`src/rtl/fp_dec_pkg.sv`:
```
// Shared types and defaults for the float-to-decimal conversion path.
package fp_dec_pkg;

    typedef enum logic [1:0] {
        IDLE = 2'd0,
        CONV = 2'd1,
        DONE = 2'd2
    } conv_state_t;

    localparam int WIDTH_DEF  = 24;
    localparam int DIGITS_DEF = 8;
    localparam int CNT_W      = $clog2(WIDTH_DEF);

endpackage

```
`src/rtl/bcd_add3.sv`:
```
// Double-dabble digit correction: any digit of 5 or more gets +3 before the shift.
module bcd_add3 (
    input  logic [3:0] d,
    output logic [3:0] q
);

    assign q = (d >= 4'd5) ? d + 4'd3 : d;

endmodule

```
`src/rtl/bcd_convert_seq.sv`:
```
// Iterative binary-to-BCD converter, one magnitude bit per clock, with
// valid/ready handshakes on both sides and one conversion in flight.
module bcd_convert_seq
    import fp_dec_pkg::*;
#(
    parameter int WIDTH  = WIDTH_DEF,
    parameter int DIGITS = DIGITS_DEF
) (
    input  logic                clk,
    input  logic                rst_n,
    input  logic [WIDTH:0]      in,
    input  logic                in_valid,
    output logic                in_ready,
    output logic [4*DIGITS-1:0] bcd,
    output logic                sign,
    output logic [3:0]          ndig,
    output logic                out_valid,
    input  logic                out_ready
);

    localparam int CW = (WIDTH > 1) ? $clog2(WIDTH) : 1;

    conv_state_t         state;
    logic [CW-1:0]       cnt;
    logic [WIDTH-1:0]    mag;
    logic [4*DIGITS-1:0] acc;
    logic [4*DIGITS-1:0] acc_fix;
    logic [4*DIGITS-1:0] acc_next;
    logic [WIDTH-1:0]    mag_next;
    logic [3:0]          ndig_next;

    for (genvar g = 0; g < DIGITS; g++) begin : g_fix
        bcd_add3 u_add3 (
            .d(acc[4*g +: 4]),
            .q(acc_fix[4*g +: 4])
        );
    end

    // The magnitude MSB shifts into the corrected BCD accumulator each step.
    assign {acc_next, mag_next} = {acc_fix, mag} << 1;

    // NOTE: every always_comb output gets a default first so no latch is inferred.
    always_comb begin
        ndig_next = 4'd1;
        for (int i = 1; i < DIGITS; i++) begin
            if (acc_next[4*i +: 4] != 4'd0) begin
                ndig_next = 4'(i + 1);
            end
        end
    end

    // NOTE: state registers use non-blocking assignments so all updates see pre-edge values.
    always_ff @(posedge clk or negedge rst_n) begin
        if (!rst_n) begin
            state     <= IDLE;
            in_ready  <= 1'b0;
            cnt       <= '0;
            mag       <= '0;
            acc       <= '0;
            bcd       <= '0;
            sign      <= 1'b0;
            ndig      <= 4'd1;
            out_valid <= 1'b0;
        end else begin
            case (state)
                IDLE: begin
                    // in_ready is registered, so it first rises one edge after reset release.
                    in_ready <= 1'b1;
                    if (in_valid && in_ready) begin
                        mag      <= in[WIDTH-1:0];
                        sign     <= in[WIDTH];
                        acc      <= '0;
                        cnt      <= CW'(WIDTH - 1);
                        in_ready <= 1'b0;
                        state    <= CONV;
                    end
                end
                CONV: begin
                    acc <= acc_next;
                    mag <= mag_next;
                    if (cnt == '0) begin
                        bcd       <= acc_next;
                        ndig      <= ndig_next;
                        out_valid <= 1'b1;
                        state     <= DONE;
                    end else begin
                        cnt <= cnt - 1'b1;
                    end
                end
                DONE: begin
                    if (out_ready) begin
                        out_valid <= 1'b0;
                        in_ready  <= 1'b1;
                        state     <= IDLE;
                    end
                end
                default: begin
                    state     <= IDLE;
                    in_ready  <= 1'b0;
                    out_valid <= 1'b0;
                end
            endcase
        end
    end

endmodule

```
`config.mk`:
```
export PLATFORM = ihp-sg13g2
export DESIGN_NAME = bcd_convert_seq
export DESIGN_NICKNAME = d
export VERILOG_FILES = /design/src/rtl/fp_dec_pkg.sv /design/src/rtl/bcd_add3.sv /design/src/rtl/bcd_convert_seq.sv
export SDC_FILE = /design/constraint.sdc
export NUM_CORES = 1
export LEC_CHECK = 0
export ABC_AREA = 1
export BUFFER_PORTS_ARGS = -buffer_cell sg13g2_buf_4
export CAP_MARGIN = 20
export CORE_ASPECT_RATIO = 1.5
export CORE_MARGIN = 22
export CORE_UTILIZATION = 53
export CTS_CLUSTER_DIAMETER = 200
export DETAILED_ROUTE_END_ITERATION = 8
export PLACE_DENSITY = 0.78
export SYNTH_ARGS = -nofsm -noshare
export SYNTH_HDL_FRONTEND = slang
export SYNTH_HIERARCHICAL = 1
export SYNTH_SLANG_ARGS = --single-unit
```
`constraint.sdc`:
```
create_clock -name clk -period 1.4 [get_ports clk]
set_input_delay 0.14 -clock clk [delete_from_list [all_inputs] [get_ports clk]]
set_output_delay 0.14 -clock clk [all_outputs]
set_load 0.01 [all_outputs]
```
### Word-level counts from Yosys, hierarchy flattened

Cells that the tools add are included.

* input port bits: 29
* output and inout port bits: 39
* word-level logic and storage cells: 84
* flip-flop bits (word level): 102

* equality and inequality tests: 6
* bitwise operators: 2
* multiplexer cells: 32
* magnitude comparators: 8
* reductions and logical operators: 18
* $add $sub $neg: 9

Operator list (count)
* case mux 32 bit (2 select lines): 1
* case mux 24 bit (2 select lines): 1
* 2-to-1 mux 4 bit: 11
* greater-or-equal comparator 4 x 3 -> 1 bit, second input constant: 8
* 2-to-1 mux 32 bit: 1
* adder 4 x 2 -> 4 bit, second input constant: 7
* nonzero test 4 bit: 7
* 2-to-1 mux 24 bit: 1
* 2-to-1 mux 2 bit: 5
* 2-to-1 mux 5 bit: 2
* case mux 5 bit (2 select lines): 1
* AND reduction 3 bit: 3
* != test 2 bit, second input constant: 4
* AND reduction 2 bit: 4
* 2-to-1 mux 3 bit: 2
* case mux 1 bit (3 select lines): 2
* case mux 2 bit (3 select lines): 1
* logical NOT 5 bit: 1
* subtractor 5 x 1 -> 5 bit, second input constant: 1
* 2-to-1 mux 1 bit: 4
* adder 3 x 2 -> 3 bit, second input constant: 1
* == test 2 x 1 -> 1 bit, second input constant: 1
* == test 2 bit, second input constant: 1
* logical NOT 2 bit: 1
* other kinds (3): 4

### Depth between registers and ports, before layout

Gate-level depths: netlist of the first run.

* word-level depth: 10
* depth in mapped cells: 16
* mapped depth without buffers: 16

### Hierarchy

The synthesis of the first run kept the hierarchy.

Modules (own cells, without submodules)
* bcd_convert_seq: area an instance 7936.1 µm², instances 1, sequential area each 4996.9 µm², cells each 468
* bcd_add3: area an instance 134.3 µm², instances 8, sequential area each 0.0 µm², cells each 14

### Worst setup path before layout of the first run

OpenSTA, ideal clock, no wires.

* path type: register to register
* start: register acc[12]
* end: register ndig[1]
* arrival: 0.974 ns
* clock period less this slack: 1.101 ns
* data required time: 1.273 ns
* setup time: 0.127 ns
* slack: 0.299 ns
* stages on the path, launching flop included: 17
* path buffers: 0
* path through: dfrbpq_1 > inv_4 > nand2_2 > nand2_2 > nand2_2 > nand2_1 > nand2_1 > nand2_1 > inv_1 > nand2_1 > nor3_1 > inv_1 > nor2_1 > nand2_1 > nand2_1 > nand2_1 > o21ai_1

* longest elaborated chain between the ends: 8
* elaborated cells between the ends (all ways): 10
* those cells by class: add/sub (1); order compare (1); mux (6); reduce/logical (2)

RTL lines
* start: declaration: RTL line bcd_convert_seq.sv:26 `logic [4*DIGITS-1:0] acc;`
* start signal: assignment: RTL line bcd_convert_seq.sv:79 `acc <= acc_next;`
* adder 4 x 2 -> 4 bit / greater-or-equal comparator 4 x 3 -> 1 bit (equally long branches): RTL line bcd_add3.sv:7 `assign q = (d >= 4'd5) ? d + 4'd3 : d;`
* 2-to-1 mux 4 bit *: RTL line bcd_add3.sv:7
* named net acc_fix[13]: RTL line bcd_convert_seq.sv:27 `logic [4*DIGITS-1:0] acc_fix;`
* nonzero test 4 bit *: RTL line bcd_convert_seq.sv:46 `if (acc_next[4*i +: 4] != 4'd0) begin`
* 2-to-1 mux 3 bit *: RTL line bcd_convert_seq.sv:46
* 2-to-1 mux 4 bit * (4 in a row): RTL line bcd_convert_seq.sv:46
* end signal: assignment: RTL line bcd_convert_seq.sv:83 `ndig <= ndig_next;`
* end: declaration: RTL line bcd_convert_seq.sv:16 `output logic [3:0] ndig,`

Mark *: on every way through the listed nets, which the timed path passes. The rest lies on a longest branch.
A chain may end at the register's enable or synchronous reset.

### Worst setup path after layout of the first run

* start: register acc[17]
* end: register ndig[1]

* longest elaborated chain between the ends: 7
* elaborated cells between the ends (all ways): 9
* those cells by class: add/sub (1); order compare (1); mux (5); reduce/logical (2)

RTL lines (RTL line)
* adder 4 x 2 -> 4 bit / greater-or-equal comparator 4 x 3 -> 1 bit (equally long branches): bcd_add3.sv:7
* 2-to-1 mux 4 bit *: bcd_add3.sv:7
* named net acc_fix[17]: bcd_convert_seq.sv:27
* nonzero test 4 bit *: bcd_convert_seq.sv:46
* 2-to-1 mux 4 bit * (4 in a row): bcd_convert_seq.sv:46

Marked as above.

==> metrics.csv, run 1 <==
stage,metric,value,unit
route,dr.pass1.iters,5,
status,violations,fanout limit,
sta,clock_skew,0.00881,ns
min_path,hold_class,in2reg,
global_route,grt_pass1_vias,4087,
route,antenna_left,0,
flow_run,drv_cap,0,
finish,multi_input_area,3330,sq um
power_and_ir_drop,power_density,1190,nW/um^2
clocking,insertion_delay,0.30,ns
sta,setup_tns,0,ns
sta,finalSetupViolCount,0,
route,drtIter0Drc,177,
logic_synthesis,syn_inst,579,
logic_synthesis,avgSynthCellArea,15.5,sq um
min_path,whs_path_depth,3,
clocking,postCtsSetupRepairBufs,0,
sta,min_period,1.23,ns
die,nWellTaps,0,
finish,regArea,5000,sq um
status,status,"complete, but fails checks",
clocking,clock_sinks,102,
power_and_ir_drop,leakage,449,nW
global_route,antenna_found_initial,0,
global_route,grt_pass1_wl,25.5,mm
worst_setup_path,crit_path_start_kind,register,
logic_synthesis,syn_area,9000,sq um
die,fp.dieArea,30600,sq um
clocking,htreeDepth,4,
worst_setup_path,crit_path_end_kind,register,
die,placementRows,42,
global_route,grt-ovfl-total,0,
route,routed_via_density,5.80,
placement,hpwl,12.5,mm
sta,worst_pin_slew,0.244,ns
clocking,cts_root_buf,buf_8,
sta,fin_crit_sh,0.882,
placement,dpl_cell_area,10200,sq um
route,drc,0,
clocking,clock_path_buffers,2,
clocking,cts_made_buffers,17,
sta,slew_viol_final,0,
min_path,hold_path_startpoint,in[0],
sta,rsz0062_at_grt,no,
route,wl_per_cell,22.3,um
worst_setup_path,ff2ff_setup_slack,0.17,ns
die,io_pins,68,
die,initial_core_util,0.534,
clocking,cts_tree,built,
route,vias,4111,
die,core_area,16800,sq um
die,die_x,150,um
finish,nets,730,
finish,final_area,11000,sq um
clocking,path_clk_slew,0.03,ns
sta,drv_fanout,1,
clocking,cts_resized,0,
worst_setup_path,r2r-end,ndig[1],
finish,drive_gt1_frac,0.197,
finish,diodes,0,
worst_setup_path,startpoint,acc[17],
worst_setup_path,critical_path_class,reg2reg,
sta,timing.hold.ws,0.0170,ns
worst_setup_path,rr_startpoint,acc[17],
logic_synthesis,syn_nets,608,
placement,gp_congestion,0.514,
logic_synthesis,ys_warn_count,11,
min_path,whs_endpoint,mag[0],
sta,timing.fmax,0.810,GHz
die,die_y,204,um
finish,utilization,0.655,
sta,finalHoldViolations,0,
worst_setup_path,cp_max_fo,3,
global_route,grt_max_degree,17,
finish,synthToLayoutAreaGrowth,22.5,%
worst_setup_path,ff2ff_path_depth,14,
finish,num-fill-cells,806,
clocking,cts.hold.buffers_added,0,
placement,numPortBuffers,67,
global_route,grt.total_usage,0.0729,
worst_setup_path,required,1.57,ns
worst_setup_path,crit_arrival,1.40,ns
route,wl,15.8,mm
power_and_ir_drop,ir_drop,0.0147,V
sta,max-slew-margin-rel,0.903,
through the flow:
step	worst slack (ns)	power, mW	instances
after floorplan	0.299	8.95	579
after global placement	0.178	10.3	682
after detailed placement	0.0881	10.5	682
after CTS	0.0764	13.1	709
after global routing	0.0196	13.8	709
final	0.165	13.1	709
sequential cells by signal, summed over array words and instances (netlist names), 2 cells and up:
register and cells:
acc 32, ndig 4, bcd 32, state 2
mag 24, cnt 5
layout by cell type (no fill, tap or decap):
cell type and instances:
buf_4 67, nor3_1 1, o21ai_1 97, nand2_1 118, nor4_1 1, buf_1 51
a21oi_1 33, nand2_2 25, nor2b_1 11, inv_2 9, nand2b_1 24, buf_16 16
inv_1 69, dfrbpq_1 102, a21o_1 1, buf_2 8, nor3_2 2, nor2_1 32
nor2_2 3, nand4_1 3, inv_4 8, xnor2_1 16, nand3_1 8, a22oi_1 1
nor2b_2 1, mux2_1 1, buf_8 1
layout make-up:
cell class | instances | share of cell area
Sequential cell | 102 | 0.453
Multi-Input combinational cell | 378 | 0.303
Timing Repair Buffer | 126 | 0.128
Clock buffer | 17 | 0.0680
Inverter | 76 | 0.0430
Clock inverter | 10 | 0.00494
per-layer routing:
layer | vias to the layer above | track usage | wire [um] | share of wire
Metal5 | - | 0 | 0 | 0
Metal4 | 0 | 0.000744 | 492 | 0.031
Metal3 | 85 | 0.111 | 6890 | 0.44
Metal2 | 1842 | 0.188 | 8430 | 0.53
Metal1 | 2184 | - | - | -
worst max-delay path, cell delays in order (launching register included):
cell and delay (ns):
dfrbpq_1 0.21, inv_2 0.05, nand2_2 0.04, nand2_2 0.07, nand2_2 0.05, nand2_1 0.05
nand2_1 0.05, nand2_1 0.05, inv_1 0.07, nand4_1 0.16, nor2_2 0.10, nand2_1 0.06
nand2_1 0.05, nand2_1 0.05, o21ai_1 0.04
where the power goes:
group | total (mW) | internal, mW | switching, mW
clock network | 2.58 | 1.73 | 0.853
logic | 4.26 | 1.79 | 2.47
registers | 6.23 | 5.72 | 0.515
worst max-delay path by stage:
stage,to,slack (ns),cells past startpoint
floorplan,ndig[1],0.30,16
global route,ndig[1],0.02,16
CTS,ndig[1],0.08,16
finish,ndig[1],0.17,14
global placement,ndig[1],0.18,16
detailed placement,ndig[1],0.09,16
Power figures use the tool's default switching activity.
==> run 2: changes to the inputs <==
--- a/config.mk
+++ b/config.mk
@@ -5,7 +5,7 @@
 export SDC_FILE = /design/constraint.sdc
 export NUM_CORES = 1
 export LEC_CHECK = 0
-export ABC_AREA = 1
+export ABC_AREA = 0
 export BUFFER_PORTS_ARGS = -buffer_cell sg13g2_buf_4
 export CAP_MARGIN = 20
 export CORE_ASPECT_RATIO = 1.5
@@ -14,6 +14,7 @@
 export CTS_CLUSTER_DIAMETER = 200
 export DETAILED_ROUTE_END_ITERATION = 8
 export PLACE_DENSITY = 0.78
+export RECOVER_POWER = 100
 export SYNTH_ARGS = -nofsm -noshare
 export SYNTH_HDL_FRONTEND = slang
 export SYNTH_HIERARCHICAL = 1
==> run 2 against run 1 <==
  * The flow still finishes with violations (fanout limit)
  * Setup slack worse by 0.057 ns
  * Critical endpoint is now ndig[0]
  * Sequential cell count stayed put
  * Clock power hardly changed
  * Non-clock buffer count is 9 lower
  * Cell count is 21% lower
  * Die area is 0.87% higher
  * Synthesized cell count is 24% lower
  * Clock skew is 0.00086 ns lower
==> metrics.csv, run 2 <==
stage,metric,value,unit
clocking,cts_tree,built,
global_route,grt_max_degree,17,
placement,gp_congestion,0.526,
route,routed_via_density,6.25,
route,wl_per_cell,26.9,um
global_route,grt.total_usage,0.0686,
clocking,clock_sinks,102,
finish,final_common_cell,dfrbpq_1,
finish,drive_gt1_frac,0.128,
placement,dpl_cell_area,10100,sq um
global_route,antenna_found_initial,0,
worst_setup_path,cp_max_fo,6,
sta,clock_skew,0.00795,ns
global_route,grt_pass1_vias,3667,
route,drtIter0Drc,259,
clocking,htreeDepth,4,
global_route,grt-ovfl-total,0,
power_and_ir_drop,leakage,467,nW
status,status,"complete, but fails checks",
die,fp.dieArea,30900,sq um
power_and_ir_drop,power,13.0,mW
sta,fin_crit_sh,0.923,
sta,max-slew-margin-rel,0.889,
die,die_x,151,um
worst_setup_path,cp_cell_sequence,"o21ai_1, xnor2_1, nor4_1, nand4_1, nor2_1, a21oi_1",
sta,setup_tns,0,ns
finish,most-common-layout-cells,"dfrbpq_1, mux2_1, buf_1, inv_1, a22oi_1",
status,violations,fanout limit,
worst_setup_path,critical-path-max-stage-delay,0.27,ns
route,drc,0,
logic_synthesis,avgSynthCellArea,20.8,sq um
clocking,clock_path_buffers,2,
logic_synthesis,syn_nets,467,
logic_synthesis,syn_area,9100,sq um
die,placementRows,42,
clocking,insertion_delay,0.30,ns
sta,finalHoldViolations,0,
flow_run,drv_cap,0,
sta,drv_fanout,1,
sta,finalSetupViolCount,0,
clocking,path_clk_slew,0.03,ns
sta,rsz0062_at_grt,no,
route,antenna_left,0,
die,core_area,16900,sq um
die,initial_core_util,0.538,
finish,synthToLayoutAreaGrowth,17.5,%
route,wl,15.1,mm
worst_setup_path,crit_path_end_kind,register,
worst_setup_path,cp_slowest_cell,nand4_1,
worst_setup_path,crit_path_start_kind,register,
route,vias,3510,
logic_synthesis,syn_inst,438,
min_path,hold_class,in2reg,
power_and_ir_drop,ir_drop,0.0219,V
worst_setup_path,critical_path_class,reg2reg,
sta,min_period,1.29,ns
worst_setup_path,required,1.57,ns
clocking,cts_made_buffers,17,
placement,hpwl,11.8,mm
finish,nets,583,
worst_setup_path,crit_arrival,1.47,ns
die,die_y,204,um
route,dr.pass1.iters,4,
finish,diodes,0,
power_and_ir_drop,power_density,1210,nW/um^2
placement,numPortBuffers,67,
clocking,cts_root_buf,buf_8,
sta,worst_pin_slew,0.278,ns
global_route,grt_pass1_wl,23.8,mm
sta,slew_viol_final,0,
logic_synthesis,ys_warn_count,11,
die,io_pins,68,
finish,largestRegisters,"acc: 32 flops, bcd: 32 flops, mag: 24 flops",
die,nWellTaps,0,
finish,final_area,10700,sq um
sta,timing.fmax,0.774,GHz
## run 2: what timing repair did
| action | in CTS | in global routing |
|---|---|---|
| resized for setup | 0 | 1 |
| endpoints found under the setup margin | 0 | 3 |
| hold buffers | 0 | 0 |
| setup buffers | 0 | 0 |
| hold endpoints to repair | 0 | 0 |
## run 2: path summary, 6_finish.rpt
kind	startpoint	to	slack, ns	cells after the start
min in group asynchronous	rst_n	mag[6]	0.15	1
worst max-delay path	acc[24]	ndig[0]	0.11	6
worst min register to register	ndig[2]	ndig[2]	0.28	2
max in group asynchronous	rst_n	bcd[28]	0.71	3
worst min-delay path	in[24]	sign	0.05	2
worst max register to register	acc[24]	ndig[0]	0.11	6
## run 2: power breakdown
part           total (mW)  internal, mW  switching (mW)
Sequential           6.47          5.79           0.682
Clock                2.55          1.73           0.820
Combinational        3.93          2.16            1.77
## run 2: worst max-delay path, delay by kind of cell, from the launching register on
kind / cells / cell delay [ns]
simple gates: 3 / 0.56
compound gates: 2 / 0.24
flops: 1 / 0.22
xor+xnor: 1 / 0.16
## run 2: metal layers
layer,up-vias,global-route usage,wire length [um]
Metal3,97,0.101,6290
Metal5,-,0,0
Metal1,1857,-,-
Metal4,0,0.00163,446
Metal2,1556,0.180,8390
## run 2: cell type report
cell class,count,area [sq um]
Timing Repair Buffer,117,1150
Multi-Input combinational cell,270,3490
Sequential cell,102,5000
Clock buffer,17,749
Clock inverter,10,54.4
Inverter,46,250
Fill cell,819,6220
## run 2: through the flow
step / setup slack [ns] / util / cells / hold WS [ns]
detailed placement: 0.0969 / 0.600 / 535 / 0.284
floorplan: 0.340 / - / 438 / 0.237
CTS: 0.0890 / 0.647 / 562 / 0.0311
finish: 0.108 / 0.632 / 562 / 0.0457
global route: 0.0100 / 0.632 / 562 / 0.0330
global placement: 0.114 / 0.600 / 534 / 0.282
==> run 3: changes to the inputs <==
--- a/config.mk
+++ b/config.mk
@@ -13,7 +13,7 @@
 export CORE_UTILIZATION = 53
 export CTS_CLUSTER_DIAMETER = 200
 export DETAILED_ROUTE_END_ITERATION = 8
-export PLACE_DENSITY = 0.78
+export PLACE_DENSITY = 0.77
 export RECOVER_POWER = 100
 export SYNTH_ARGS = -nofsm -noshare
 export SYNTH_HDL_FRONTEND = slang
==> run 3 against run 2 <==
  * The run still ends with fanout limit unresolved
  * Non-clock buffer count fell by 4
  * Utilization about the same
  * Routed wire length down 0.29%
  * Via count decreased by 0.20%
  * Highest routed layer unchanged
  * Sequential power barely moved
  * Final area is essentially flat
  * Global-route usage about the same
  * Critical path type unchanged
  * First-iteration DRC count is 44% lower
  * Worst hold slack lost 0.0069 ns
==> metrics.csv, run 3 (synthesized netlist as in run 2, its figures left out) <==
stage,metric,value,unit
route,routed_via_density,6.28,
global_route,grt.total_usage,0.0690,
worst_setup_path,r2r-end,ndig[2],
die,die_y,204,um
sta,fin_crit_sh,0.921,
min_path,hold_class,in2reg,
finish,diodes,0,
route,drc,0,
finish,largestRegisters,"acc: 32 flops, bcd: 32 flops, mag: 24 flops",
sta,timing.fmax,0.776,GHz
status,status,"complete, but fails checks",
global_route,antenna_found_initial,0,
route,vias,3503,
sta,rsz0062_at_grt,no,
clocking,cts_root_buf,buf_8,
placement,dp_cells,530,
placement,hpwl,11.8,mm
clocking,cts_made_buffers,17,
finish,nets,579,
worst_setup_path,rr_startpoint,acc[17],
finish,most-common-layout-cells,"dfrbpq_1, mux2_1, buf_1, inv_1, a22oi_1",
worst_setup_path,ff2ff_setup_slack,0.11,ns
sta,min_period,1.29,ns
sta,finalSetupViolCount,0,
clocking,cts.hold.buffers_added,0,
worst_setup_path,crit_path_start_kind,register,
finish,drive_gt1_frac,0.124,
worst_setup_path,cp_max_fo,6,
clocking,insertion_delay,0.30,ns
sta,slew_viol_final,0,
die,die_x,151,um
power_and_ir_drop,ir_drop,0.0108,V
route,drtIter0Drc,145,
die,placementRows,42,
worst_setup_path,ff2ff_path_depth,6,
route,wl,15.1,mm
die,fp.dieArea,30900,sq um
route,dr.pass1.iters,4,
die,core_area,16900,sq um
global_route,grt_pass1_wl,23.7,mm
route,wl_per_cell,27.0,um
finish,final_area,10700,sq um
clocking,cts_tree,built,
min_path,hold_path_startpoint,in[24],
clocking,clock_sinks,102,
worst_setup_path,required,1.57,ns
sta,finalHoldViolations,0,
sta,max-slew-margin-rel,0.873,
power_and_ir_drop,power_density,1210,nW/um^2
status,violations,fanout limit,
sta,clock_skew,0.00688,ns
sta,drv_fanout,1,
min_path,whs_endpoint,sign,
route,antenna_left,0,
flow_run,drv_cap,0,
die,io_pins,68,
min_path,whs_path_depth,2,
finish,synthToLayoutAreaGrowth,17.5,%
die,initial_core_util,0.538,
power_and_ir_drop,power,13.0,mW
global_route,grt_pass1_vias,3555,
sta,worst_pin_slew,0.319,ns
sta,setup_tns,0,ns
global_route,grt_max_degree,17,
finish,stdcell_count,558,
clocking,clock_path_buffers,2,
worst_setup_path,critical_path_class,reg2reg,
worst_setup_path,crit_arrival,1.46,ns
placement,dpl_cell_area,10100,sq um
power_and_ir_drop,leakage,461,nW
finish,num-fill-cells,843,
placement,numPortBuffers,67,
die,nWellTaps,0,
placement,gp_congestion,0.522,
clocking,htreeDepth,4,
global_route,grt-ovfl-total,0,
worst_setup_path,crit_path_end_kind,register,
clocking,path_clk_slew,0.03,ns
finish,final_common_cell,dfrbpq_1,
-- run 3: worst max-delay path by stage --
stage | from | to | slack, ns | depth (start not counted)
2_1_floorplan | acc[30] | ndig[0] | 0.34 | 6
3_3_place_gp | acc[30] | ndig[0] | 0.11 | 6
3_5_place_dp | acc[25] | ndig[2] | 0.07 | 6
4_1_cts | acc[25] | ndig[2] | 0.04 | 6
5_1_grt | state[1] | mag[11] | 0.02 | 5
6_report | acc[17] | ndig[2] | 0.11 | 6
-- run 3: layout make-up --
cell class | instances | area [sq um] | share of cell area
clock buffers | 17 | 749 | 0.0701
multi-input cells | 270 | 3500 | 0.327
clock inverters | 10 | 54.4 | 0.00509
inverters | 46 | 250 | 0.0234
repair buffers | 113 | 1150 | 0.107
flip-flops and latches | 102 | 5000 | 0.467
-- run 3: critical path, cell delays in order (launching register included) --
cell,delay [ns]
dfrbpq_1,0.22
nor2_1,0.10
mux2_2,0.21
nor4_1,0.27
and2_1,0.16
nor2b_1,0.12
o21ai_1,0.08
-- run 3: timing repair --
item	in CTS	in global routing
setup endpoints to repair	0	3
setup buffers	0	1
resized for setup	0	1
endpoints found under the hold margin	0	0
-- run 3: where the power goes --
part           total, mW  internal, mW  switching (mW)
clock network       2.57          1.73           0.839
logic               3.91          2.17            1.74
registers           6.48          5.79           0.685
total               13.0          9.69            3.26
-- run 3: through the flow --
step,setup slack [ns],utilization,hold slack [ns]
final,0.111,0.632,0.0388
after global routing,0.0227,0.632,0.0285
after CTS,0.0442,0.643,0.0301
after detailed placement,0.0652,0.595,0.296
after global placement,0.107,0.595,0.285
after floorplan,0.340,-,0.237
-- run 3: routing by layer --
metal   track usage  vias up  wire, um
Metal1            -     1844         -
Metal2        0.177     1593      8240
Metal3        0.105       66      6550
Metal4      0.00118        0       299
Metal5            0        -         0
